[src/rtl/dma_copy_if.sv]
// rtl/dma_copy_if.sv - memory port bundle between the block-transfer initiator and the data memory
//   MemWriteEn : write enable toward memory
//   MemDataIn  : write data toward memory
//   MemAddress : address toward memory
//   MemDataOut : read data from memory
interface dma_copy_if #(
    parameter int W = 8,
    parameter int A = 8
);
    logic         MemWriteEn;
    logic [W-1:0] MemDataIn;
    logic [A-1:0] MemAddress;
    logic [W-1:0] MemDataOut;

    modport master (
        output MemWriteEn,
        output MemDataIn,
        output MemAddress,
        input  MemDataOut
    );

    modport slave (
        input  MemWriteEn,
        input  MemDataIn,
        input  MemAddress,
        output MemDataOut
    );
endinterface

[src/rtl/dma_copy.sv]
// rtl/dma_copy.sv - block copy / fill engine that owns the memory port while Busy
//   Clk, Reset        : clock, synchronous active-high reset
//   Start, Mode       : request (sampled in IDLE only), 0 = copy, 1 = fill
//   SrcAddr, DstAddr  : base addresses, latched on Start
//   Length, FillValue : word count and fill word, latched on Start
//   Busy, Done        : port ownership, one-cycle completion pulse
//   mem               : memory port (write enable, write data, address, read data)
module dma_copy #(
    parameter int W = 8,
    parameter int A = 8
) (
    input  logic         Clk,
    input  logic         Reset,
    input  logic         Start,
    input  logic         Mode,
    input  logic [A-1:0] SrcAddr,
    input  logic [A-1:0] DstAddr,
    input  logic [A-1:0] Length,
    input  logic [W-1:0] FillValue,
    output logic         Busy,
    output logic         Done,
    dma_copy_if.master   mem
);
    typedef enum logic [1:0] {
        S_IDLE,
        S_READ,
        S_WRITE,
        S_DONE
    } state_t;

    localparam logic [A-1:0] ONE = {{(A-1){1'b0}}, 1'b1};

    state_t       state_q, state_d;
    logic         mode_q, mode_d;
    logic [A-1:0] src_q, src_d;
    logic [A-1:0] dst_q, dst_d;
    logic [A-1:0] len_q, len_d;
    logic [W-1:0] fill_q, fill_d;
    logic [A-1:0] i_q, i_d;
    logic [W-1:0] hold_q, hold_d;
    logic         busy_q, busy_d;
    logic         done_q, done_d;
    logic         we_q, we_d;
    logic [A-1:0] addr_q, addr_d;
    logic [W-1:0] din_q, din_d;

    always_comb begin
        state_d = state_q;
        mode_d  = mode_q;
        src_d   = src_q;
        dst_d   = dst_q;
        len_d   = len_q;
        fill_d  = fill_q;
        i_d     = i_q;
        hold_d  = hold_q;

        case (state_q)
            S_IDLE: begin
                if (Start) begin
                    mode_d = Mode;
                    src_d  = SrcAddr;
                    dst_d  = DstAddr;
                    len_d  = Length;
                    fill_d = FillValue;
                    i_d    = '0;
                    if (Length == '0) begin
                        state_d = S_DONE;
                    end else if (Mode) begin
                        state_d = S_WRITE;
                    end else begin
                        state_d = S_READ;
                    end
                end
            end
            S_READ: begin
                // Memory latched the address on the falling edge; data is valid now.
                hold_d  = mem.MemDataOut;
                state_d = S_WRITE;
            end
            S_WRITE: begin
                i_d = i_q + ONE;
                if (i_d == len_q) begin
                    state_d = S_DONE;
                end else if (mode_q) begin
                    state_d = S_WRITE;
                end else begin
                    state_d = S_READ;
                end
            end
            default: begin
                state_d = S_IDLE;
            end
        endcase

        // Port outputs are registered from the next state so they line up with it.
        we_d   = 1'b0;
        addr_d = '0;
        din_d  = '0;
        busy_d = 1'b0;
        done_d = (state_d == S_DONE);
        case (state_d)
            S_READ: begin
                busy_d = 1'b1;
                addr_d = src_d + i_d;
            end
            S_WRITE: begin
                busy_d = 1'b1;
                we_d   = 1'b1;
                addr_d = dst_d + i_d;
                din_d  = mode_d ? fill_d : hold_d;
            end
            default: begin
            end
        endcase
    end

    always_ff @(posedge Clk) begin
        if (Reset) begin
            state_q <= S_IDLE;
            mode_q  <= 1'b0;
            src_q   <= '0;
            dst_q   <= '0;
            len_q   <= '0;
            fill_q  <= '0;
            i_q     <= '0;
            hold_q  <= '0;
            busy_q  <= 1'b0;
            done_q  <= 1'b0;
            we_q    <= 1'b0;
            addr_q  <= '0;
            din_q   <= '0;
        end else begin
            state_q <= state_d;
            mode_q  <= mode_d;
            src_q   <= src_d;
            dst_q   <= dst_d;
            len_q   <= len_d;
            fill_q  <= fill_d;
            i_q     <= i_d;
            hold_q  <= hold_d;
            busy_q  <= busy_d;
            done_q  <= done_d;
            we_q    <= we_d;
            addr_q  <= addr_d;
            din_q   <= din_d;
        end
    end

    // The memory writes on the falling edge, so a reset raised mid-WRITE must
    // suppress the enable combinationally to keep that write from committing.
    assign mem.MemWriteEn = we_q & ~Reset;
    assign mem.MemDataIn  = din_q;
    assign mem.MemAddress = addr_q;
    assign Busy           = busy_q;
    assign Done           = done_q;
endmodule

[src/flat_wrapper.sv]
// flat-port wrapper written by rule: the top's interface ports become plain ports
module dma_copy_flat 
#(
    parameter int W = 8,
    parameter int A = 8
)
  (Clk, Reset, Start, Mode, SrcAddr, DstAddr, Length, FillValue, Busy, Done, mem_MemWriteEn, mem_MemDataIn, mem_MemAddress, mem_MemDataOut);
  dma_copy_if #(.W(W), .A(A)) mem_i ();
  input  logic Clk;
  input  logic Reset;
  input  logic Start;
  input  logic Mode;
  input  logic [A-1:0] SrcAddr;
  input  logic [A-1:0] DstAddr;
  input  logic [A-1:0] Length;
  input  logic [W-1:0] FillValue;
  output logic Busy;
  output logic Done;
  output wire logic [$bits(mem_i.MemWriteEn)-1:0] mem_MemWriteEn;
  output wire logic [$bits(mem_i.MemDataIn)-1:0] mem_MemDataIn;
  output wire logic [$bits(mem_i.MemAddress)-1:0] mem_MemAddress;
  input wire logic [$bits(mem_i.MemDataOut)-1:0] mem_MemDataOut;
  assign mem_MemWriteEn = mem_i.MemWriteEn;
  assign mem_MemDataIn = mem_i.MemDataIn;
  assign mem_MemAddress = mem_i.MemAddress;
  assign mem_i.MemDataOut = mem_MemDataOut;
  dma_copy #(.W(W), .A(A)) u_core (.Clk(Clk), .Reset(Reset), .Start(Start), .Mode(Mode), .SrcAddr(SrcAddr), .DstAddr(DstAddr), .Length(Length), .FillValue(FillValue), .Busy(Busy), .Done(Done), .mem(mem_i));
endmodule
[config.mk]
export PLATFORM = ihp-sg13g2
export DESIGN_NAME = dma_copy_flat
export DESIGN_NICKNAME = d
export VERILOG_FILES = /design/src/rtl/dma_copy_if.sv /design/src/rtl/dma_copy.sv /design/src/flat_wrapper.sv
export SDC_FILE = /design/constraint.sdc
export NUM_CORES = 1
export LEC_CHECK = 0
export CAP_MARGIN = 0
export CORE_AREA = 20 20 184 187
export DETAILED_ROUTE_END_ITERATION = 7
export DIE_AREA = 0 0 204 207
export DONT_BUFFER_PORTS = 1
export SLEW_MARGIN = 10
export SYNTH_ARGS = -nofsm -noshare
export SYNTH_HDL_FRONTEND = slang
export SYNTH_SLANG_ARGS = --single-unit
[constraint.sdc]
create_clock -name Clk -period 4.9 [get_ports Clk]
set_input_delay 0.98 -clock Clk [delete_from_list [all_inputs] [get_ports Clk]]
set_output_delay 0.98 -clock Clk [all_outputs]
set_load 0.01 [all_outputs]
==> impl_metrics.env, run 1 <==
export IMPL_num_tap_cells=0
export IMPL_min_to="u_core.src_q[4]$_SDFF_PP0_"
export IMPL_peakVddDrop_mv=8.02
export IMPL_max_freq_mhz=326
export IMPL_violations="max-fanout violations"
export IMPL_netlist_area_mm2=0.00762
export IMPL_dieArea_mm2=0.0422
export IMPL_cp_data_required_time_ns=5.07
export IMPL_hold_viol=0
export IMPL_dp_hpwl_um=11500
export IMPL_critPathCaptureType="flop"
export IMPL_fin_crit_ns=3.07
export IMPL_cts_tree="done"
export IMPL_fin_tns_setup_ns=0
export IMPL_drcViolationCount=0
export IMPL_synth_distinct_cells=38
export IMPL_r2r_end="u_core.mem.MemAddress[7]$_SDFF_PP0_"
export IMPL_path_class="in2reg"
export IMPL_drive_above_1_share=0.0559
export IMPL_synth_warnings=1
export IMPL_worst_hold_startpoint="u_core.src_q[4]$_SDFF_PP0_"
export IMPL_status="complete, but fails checks"
export IMPL_grt_total_usage=0.0475
export IMPL_p_per_area_mw_per_mm2=204
export IMPL_drt_first_pass_iters=5
export IMPL_grt_pass1_vias=3324
export IMPL_setup_ws_ns=1.83
export IMPL_cts_buffers=17
export IMPL_htreeDepth=4
export IMPL_swShare=0.188
export IMPL_worstHoldPathType="reg2reg"
export IMPL_overflow=0
export IMPL_ys_flop_type="dfrbpq_1"
export IMPL_final_max_slew_viol_count=0
export IMPL_ys_seq_area_frac=0.450
export IMPL_path_max_fanout=8
export IMPL_max_cap_violations=0
export IMPL_critPathArrivalTime_ns=3.24
export IMPL_pre_cts_slack_ns=1.58
export IMPL_hold_depth=2
export IMPL_finalSetupViolCount=0
export IMPL_vias=3217
export IMPL_r2r_cells=14
export IMPL_wl_metal4_um=500
export IMPL_fillCellCount=1748
export IMPL_r2r_setup_slack_ns=2.13
export IMPL_tightest_slew_ns=0.426
export IMPL_io_pins=63
export IMPL_antenna_cells=0
export IMPL_rr_startpoint="u_core.i_q[1]$_SDFF_PP0_"
export IMPL_drv_fanout=1
export IMPL_fp_dieH_um=207
export IMPL_wl_metal2_um=7600
export IMPL_cts_hold_buf=0
export IMPL_finClkSkew_ns=0.00483
export IMPL_core_mm2=0.0266
export IMPL_p_clk_frac=0.409
export IMPL_cts_sinks=70
export IMPL_die_x_um=204
export IMPL_ant_nets=0
export IMPL_combPwrFrac=0.103
export IMPL_clk_latency_ns=0.29
export IMPL_synth_seq_cells=70
export IMPL_area_growth_syn_to_layout_pct=10.9
export IMPL_drt_iter0_markers=136
export IMPL_grt_pass1_wl_um=22500
export IMPL_p_int_mw=1.40
export IMPL_fp_row_count=43
export IMPL_nNetsFinal=555
export IMPL_clock_path_buffers=2
export IMPL_power_leakage_nw=1180
export IMPL_antenna_found_initial=0
export IMPL_metal3_length_um=6370
export IMPL_slew_headroom=0.830
export IMPL_clk_pin_slew_ns=0.03
export IMPL_cts_resized=0
export IMPL_syn_inst=437
export IMPL_grt_setup_unrepaired="false"
export IMPL_cts_root_buf="buf_8"
export IMPL_port_buffers=0
export IMPL_seqPwrFrac=0.488
export IMPL_viasPerCell=6.20
export IMPL_worstSetupStartpointType="input pin"
export IMPL_fin_crit_sh=0.626
export IMPL_wirelength_um=14500
export IMPL_p_sw_mw=0.324
export IMPL_initial_utilization=0.286
export IMPL_syn_area_per_cell_um2=17.4
export IMPL_post_drt_wl_per_cell_um=27.9
export IMPL_power_total_mw=1.72
export IMPL_gp_congestion=0.514
export IMPL_cts_setup_buffers=0
export IMPL_grt_max_degree=56
==> metal layers <==
metal,vias up,GRT usage,part of all wire
Metal4,2,0,0.035
Metal2,1477,0.121,0.52
Metal5,-,0,0.00035
Metal3,85,0.0741,0.44
Metal1,1653,-,-
==> sequential cells by signal, indices dropped and copies added, names as in the netlist <==
register / cells
u_core.we_q: 1
u_core.mem.MemAddress: 8
u_core.len_q: 8
u_core.Busy: 1
u_core.hold_q: 8
u_core.fill_q: 8
u_core.i_q: 8
u_core.src_q: 8
u_core.Done: 1
u_core.mode_q: 1
u_core.state_q: 2
u_core.dst_q: 8
u_core.mem.MemDataIn: 8
==> worst max-delay path, cell delays in order <==
cell	delay, ns
nor4_1	0.26
a21oi_1	0.20
o21ai_1	0.15
nand2_1	0.11
a21o_2	0.20
buf_1	0.18
a22oi_1	0.21
nand3_1	0.21
nand4_1	0.09
nand4_1	0.22
or4_1	0.26
mux2_1	0.12
nand4_1	0.05
==> power by group through the flow <==
stage	sequential, mW	combinational (mW)	clock [mW]
2_1_floorplan	0.842	0.167	0
3_3_place_gp	0.850	0.171	0
3_5_place_dp	0.851	0.174	0
4_1_cts	0.844	0.175	0.718
5_1_grt	0.847	0.196	0.741
6_report	0.842	0.178	0.704
==> layout by cell type, fill, tap and decap left out, types with 2 or more instances in the layout <==
master    synthesis  routed
a21o_1           10      10
a21oi_1          35      35
a221oi_1          3       3
a22oi_1          11      11
and2_1           16      16
and3_1            3       3
and4_1            3       3
buf_1            17      19
buf_16            7      16
dfrbpq_1         70      70
inv_1            14      24
mux2_1           31      31
mux4_1            6       6
nand2_1          61      61
nand2_2           4       4
nand2b_1          2       2
nand3_1          11      11
nand3b_1          2       2
nand4_1          14      14
nor2_1           26      26
nor2b_1          25      25
nor3_1            7       7
nor3_2            2       2
nor4_1            7       7
o21ai_1          12      12
or4_1             3       3
tiehi             1      70
xnor2_1          16      16
xor2_1            3       3
==> synth_stat cells (5+ instances only) <==
cell type | count | share of area
nand3_1 | 11 | 0.013
nor2_1 | 26 | 0.025
nor3_1 | 7 | 0.0083
mux2_1 | 31 | 0.074
and2_1 | 16 | 0.019
a21o_1 | 10 | 0.017
buf_8 | 5 | 0.015
nand2_1 | 61 | 0.058
nor2b_1 | 25 | 0.030
mux4_1 | 6 | 0.030
nand4_1 | 14 | 0.020
a21oi_1 | 35 | 0.042
a22oi_1 | 11 | 0.016
buf_1 | 17 | 0.016
o21ai_1 | 12 | 0.014
xnor2_1 | 16 | 0.030
buf_16 | 7 | 0.042
nor4_1 | 7 | 0.010
dfrbpq_1 | 70 | 0.45
inv_1 | 14 | 0.010
==> stage by stage <==
step,hold WS (ns),utilization,std cells,area (um2)
after floorplan,0.273,-,506,8120
after global placement,0.285,0.287,492,7650
after detailed placement,0.290,0.287,492,7650
after CTS,0.299,0.318,519,8450
after global routing,0.319,0.318,519,8450
final,0.295,0.318,519,8450
==> kinds of logic after synthesis <==
| kind of cell | Yosys count | synth area share |
|---|---|---|
| other | 1 | 0.000952 |
| XOR/XNOR | 19 | 0.0362 |
| multiplexers | 37 | 0.104 |
| AO/OA/AOI/OAI | 73 | 0.0978 |
| AND/OR/NAND/NOR | 189 | 0.220 |
| flip-flops | 70 | 0.450 |
| buffers and inverters | 48 | 0.0917 |
==> how the worst max path moves through the flow <==
stage                          from                             endpoint  slack, ns  cells past startpoint
after floorplan           Length[0]  u_core.mem.MemAddress[7]$_SDFF_PP0_       2.12                     14
after global placement    Length[0]  u_core.mem.MemAddress[7]$_SDFF_PP0_       1.74                     13
after detailed placement  Length[0]  u_core.mem.MemAddress[7]$_SDFF_PP0_       1.58                     13
after CTS                 Length[0]  u_core.mem.MemAddress[7]$_SDFF_PP0_       1.88                     13
after global routing      Length[0]  u_core.mem.MemAddress[7]$_SDFF_PP0_       1.65                     13
final                     Length[0]  u_core.mem.MemAddress[7]$_SDFF_PP0_       1.83                     13
==> cell type report <==
cell class,count,area [um2],share of cell area
Multi-Input combinational cell,318,3490,0.412
Sequential cell,70,3430,0.406
Clock buffer,17,749,0.0887
Tie cell,70,508,0.0601
Timing Repair Buffer,19,138,0.0163
Inverter,15,87.1,0.0103
Clock inverter,10,54.4,0.00644
Power figures use the tool's default switching activity.
==> run 2, diff against run 1 <==
Clock period 4.9 ns to 3 ns, I/O delays scaled along.
==> impl_metrics.env, run 2 (synthesis results as in run 1) <==
export IMPL_slew_headroom=0.840
export IMPL_dp_hpwl_um=11400
export IMPL_r2r_setup_slack_ns=0.34
export IMPL_peakVddDrop_mv=2.38
export IMPL_grt_total_usage=0.0470
export IMPL_swShare=0.188
export IMPL_worst_hold_startpoint="u_core.src_q[4]$_SDFF_PP0_"
export IMPL_fin_crit_ns=2.68
export IMPL_cts_hold_buf=0
export IMPL_wirelength_um=14500
export IMPL_core_mm2=0.0266
export IMPL_io_pins=63
export IMPL_antenna_cells=0
export IMPL_cpPeakStageDelay_ns=0.35
export IMPL_layout_common_cells="70 x dfrbpq_1, 70 x tiehi, 61 x nand2_1"
export IMPL_clk_latency_ns=0.29
export IMPL_final_max_slew_viol_count=0
export IMPL_tightest_slew_ns=0.402
export IMPL_cts_tree="done"
export IMPL_ant_nets=0
export IMPL_finalSetupViolCount=0
export IMPL_min_to="u_core.src_q[4]$_SDFF_PP0_"
export IMPL_critPathCaptureType="flop"
export IMPL_clock_path_buffers=2
export IMPL_vias=3181
export IMPL_cts_buffers=17
export IMPL_hold_depth=2
export IMPL_crit_chain="nor4_1 -> a21oi_1 -> o21ai_1 -> nand2_1 -> a21o_2 -> buf_2 -> mux4_1 -> nand4_1 -> and2_1 -> nand4_1 -> or4_1 -> mux2_1 -> nand4_1"
export IMPL_p_per_area_mw_per_mm2=332
export IMPL_p_sw_mw=0.528
export IMPL_drive_above_1_share=0.0576
export IMPL_cp_slowest_cell="nor4_1"
export IMPL_path_max_fanout=8
export IMPL_grt_pass1_vias=3219
export IMPL_power_leakage_nw=1170
export IMPL_cts_sinks=70
export IMPL_worstSetupStartpointType="input pin"
export IMPL_nNetsFinal=557
export IMPL_gp_congestion=0.526
export IMPL_drt_iter0_markers=154
export IMPL_drt_first_pass_iters=4
export IMPL_overflow=0
export IMPL_cp_data_required_time_ns=3.17
export IMPL_dieArea_mm2=0.0422
export IMPL_htreeDepth=4
export IMPL_critPathArrivalTime_ns=2.84
export IMPL_cts_setup_buffers=0
export IMPL_die_x_um=204
export IMPL_r2r_cells=14
export IMPL_viasPerCell=6.11
export IMPL_rr_startpoint="u_core.i_q[2]$_SDFF_PP0_"
export IMPL_combPwrFrac=0.103
export IMPL_p_clk_frac=0.408
export IMPL_fp_row_count=43
export IMPL_initial_utilization=0.286
export IMPL_area_growth_syn_to_layout_pct=11.1
export IMPL_fin_crit_sh=0.892
export IMPL_num_tap_cells=0
export IMPL_violations="max-fanout violations"
export IMPL_seqPwrFrac=0.489
export IMPL_grt_pass1_wl_um=22000
export IMPL_grt_max_degree=56
export IMPL_status="complete, but fails checks"
export IMPL_port_buffers=0
export IMPL_post_drt_wl_per_cell_um=27.9
export IMPL_cpMostUsedCell="nand4_1"
export IMPL_power_total_mw=2.82
export IMPL_hold_viol=0
export IMPL_antenna_found_initial=0
export IMPL_cts_root_buf="buf_8"
export IMPL_r2r_end="u_core.mem.MemAddress[7]$_SDFF_PP0_"
export IMPL_fin_tns_setup_ns=0
export IMPL_drv_fanout=1
export IMPL_cts_resized=0
export IMPL_clk_pin_slew_ns=0.03
export IMPL_drcViolationCount=0
export IMPL_worstHoldPathType="reg2reg"
export IMPL_finClkSkew_ns=0.00810
export IMPL_p_int_mw=2.29
export IMPL_path_class="in2reg"
export IMPL_fp_dieH_um=207
export IMPL_grt_setup_unrepaired="false"
export IMPL_max_freq_mhz=374
export IMPL_max_cap_violations=0
[run 2: changes by cell type in the layout (fill, tap and decap cells not counted), sizes merged]
cell / change
buf: +2
[run 2: worst max path at each step]
stage | startpoint | slack, ns | endpoint | cells past startpoint
global route | u_core.i_q[2]$_SDFF_PP0_ | 0.15 | u_core.mem.MemAddress[7]$_SDFF_PP0_ | 14
floorplan | Length[0] | 0.60 | u_core.mem.MemAddress[7]$_SDFF_PP0_ | 14
global placement | Length[0] | 0.22 | u_core.mem.MemAddress[7]$_SDFF_PP0_ | 13
CTS | Length[0] | 0.36 | u_core.mem.MemAddress[7]$_SDFF_PP0_ | 13
finish | Length[0] | 0.32 | u_core.mem.MemAddress[7]$_SDFF_PP0_ | 13
detailed placement | Length[0] | 0.07 | u_core.mem.MemAddress[7]$_SDFF_PP0_ | 13
[run 2: routing by layer]
metal	track usage	vias up	wire length (um)
Metal4	0.00170	2	679
Metal3	0.0735	94	6340
Metal1	-	1656	-
Metal2	0.119	1429	7480
Metal5	0	-	7
[run 2: power by group through the flow]
stage,clock network [mW],registers [mW],logic (mW)
final,1.15,1.38,0.289
after global routing,1.21,1.38,0.319
after CTS,1.17,1.38,0.287
after detailed placement,0,1.39,0.285
after global placement,0,1.39,0.280
after floorplan,0,1.38,0.273
[run 2: area by class of cell]
type	count	area (um2)
clock inverter	10	54.4
sequential	70	3430
clock buffer	17	749
inverter	15	87.1
fill	1745	18100
tie	70	508
multi-input combinational	318	3490
timing repair buffer	21	154
[run 2: worst max-delay path, delay by kind of cell]
| family | cells | cell delay [ns] |
|---|---|---|
| mux | 2 | 0.32 |
| buf+inv | 1 | 0.15 |
| simple gates | 7 | 1.17 |
| compound gates | 3 | 0.58 |
[run 2: stage by stage]
step / hold slack, ns / setup slack, ns / std cells / utilization / instance area [um2]
2_1_floorplan: 0.273 / 0.596 / 506 / - / 8120
3_3_place_gp: 0.282 / 0.217 / 494 / 0.288 / 7660
3_5_place_dp: 0.291 / 0.0694 / 494 / 0.288 / 7660
4_1_cts: 0.299 / 0.359 / 521 / 0.318 / 8470
5_1_grt: 0.315 / 0.151 / 521 / 0.318 / 8470
6_report: 0.295 / 0.323 / 521 / 0.318 / 8470
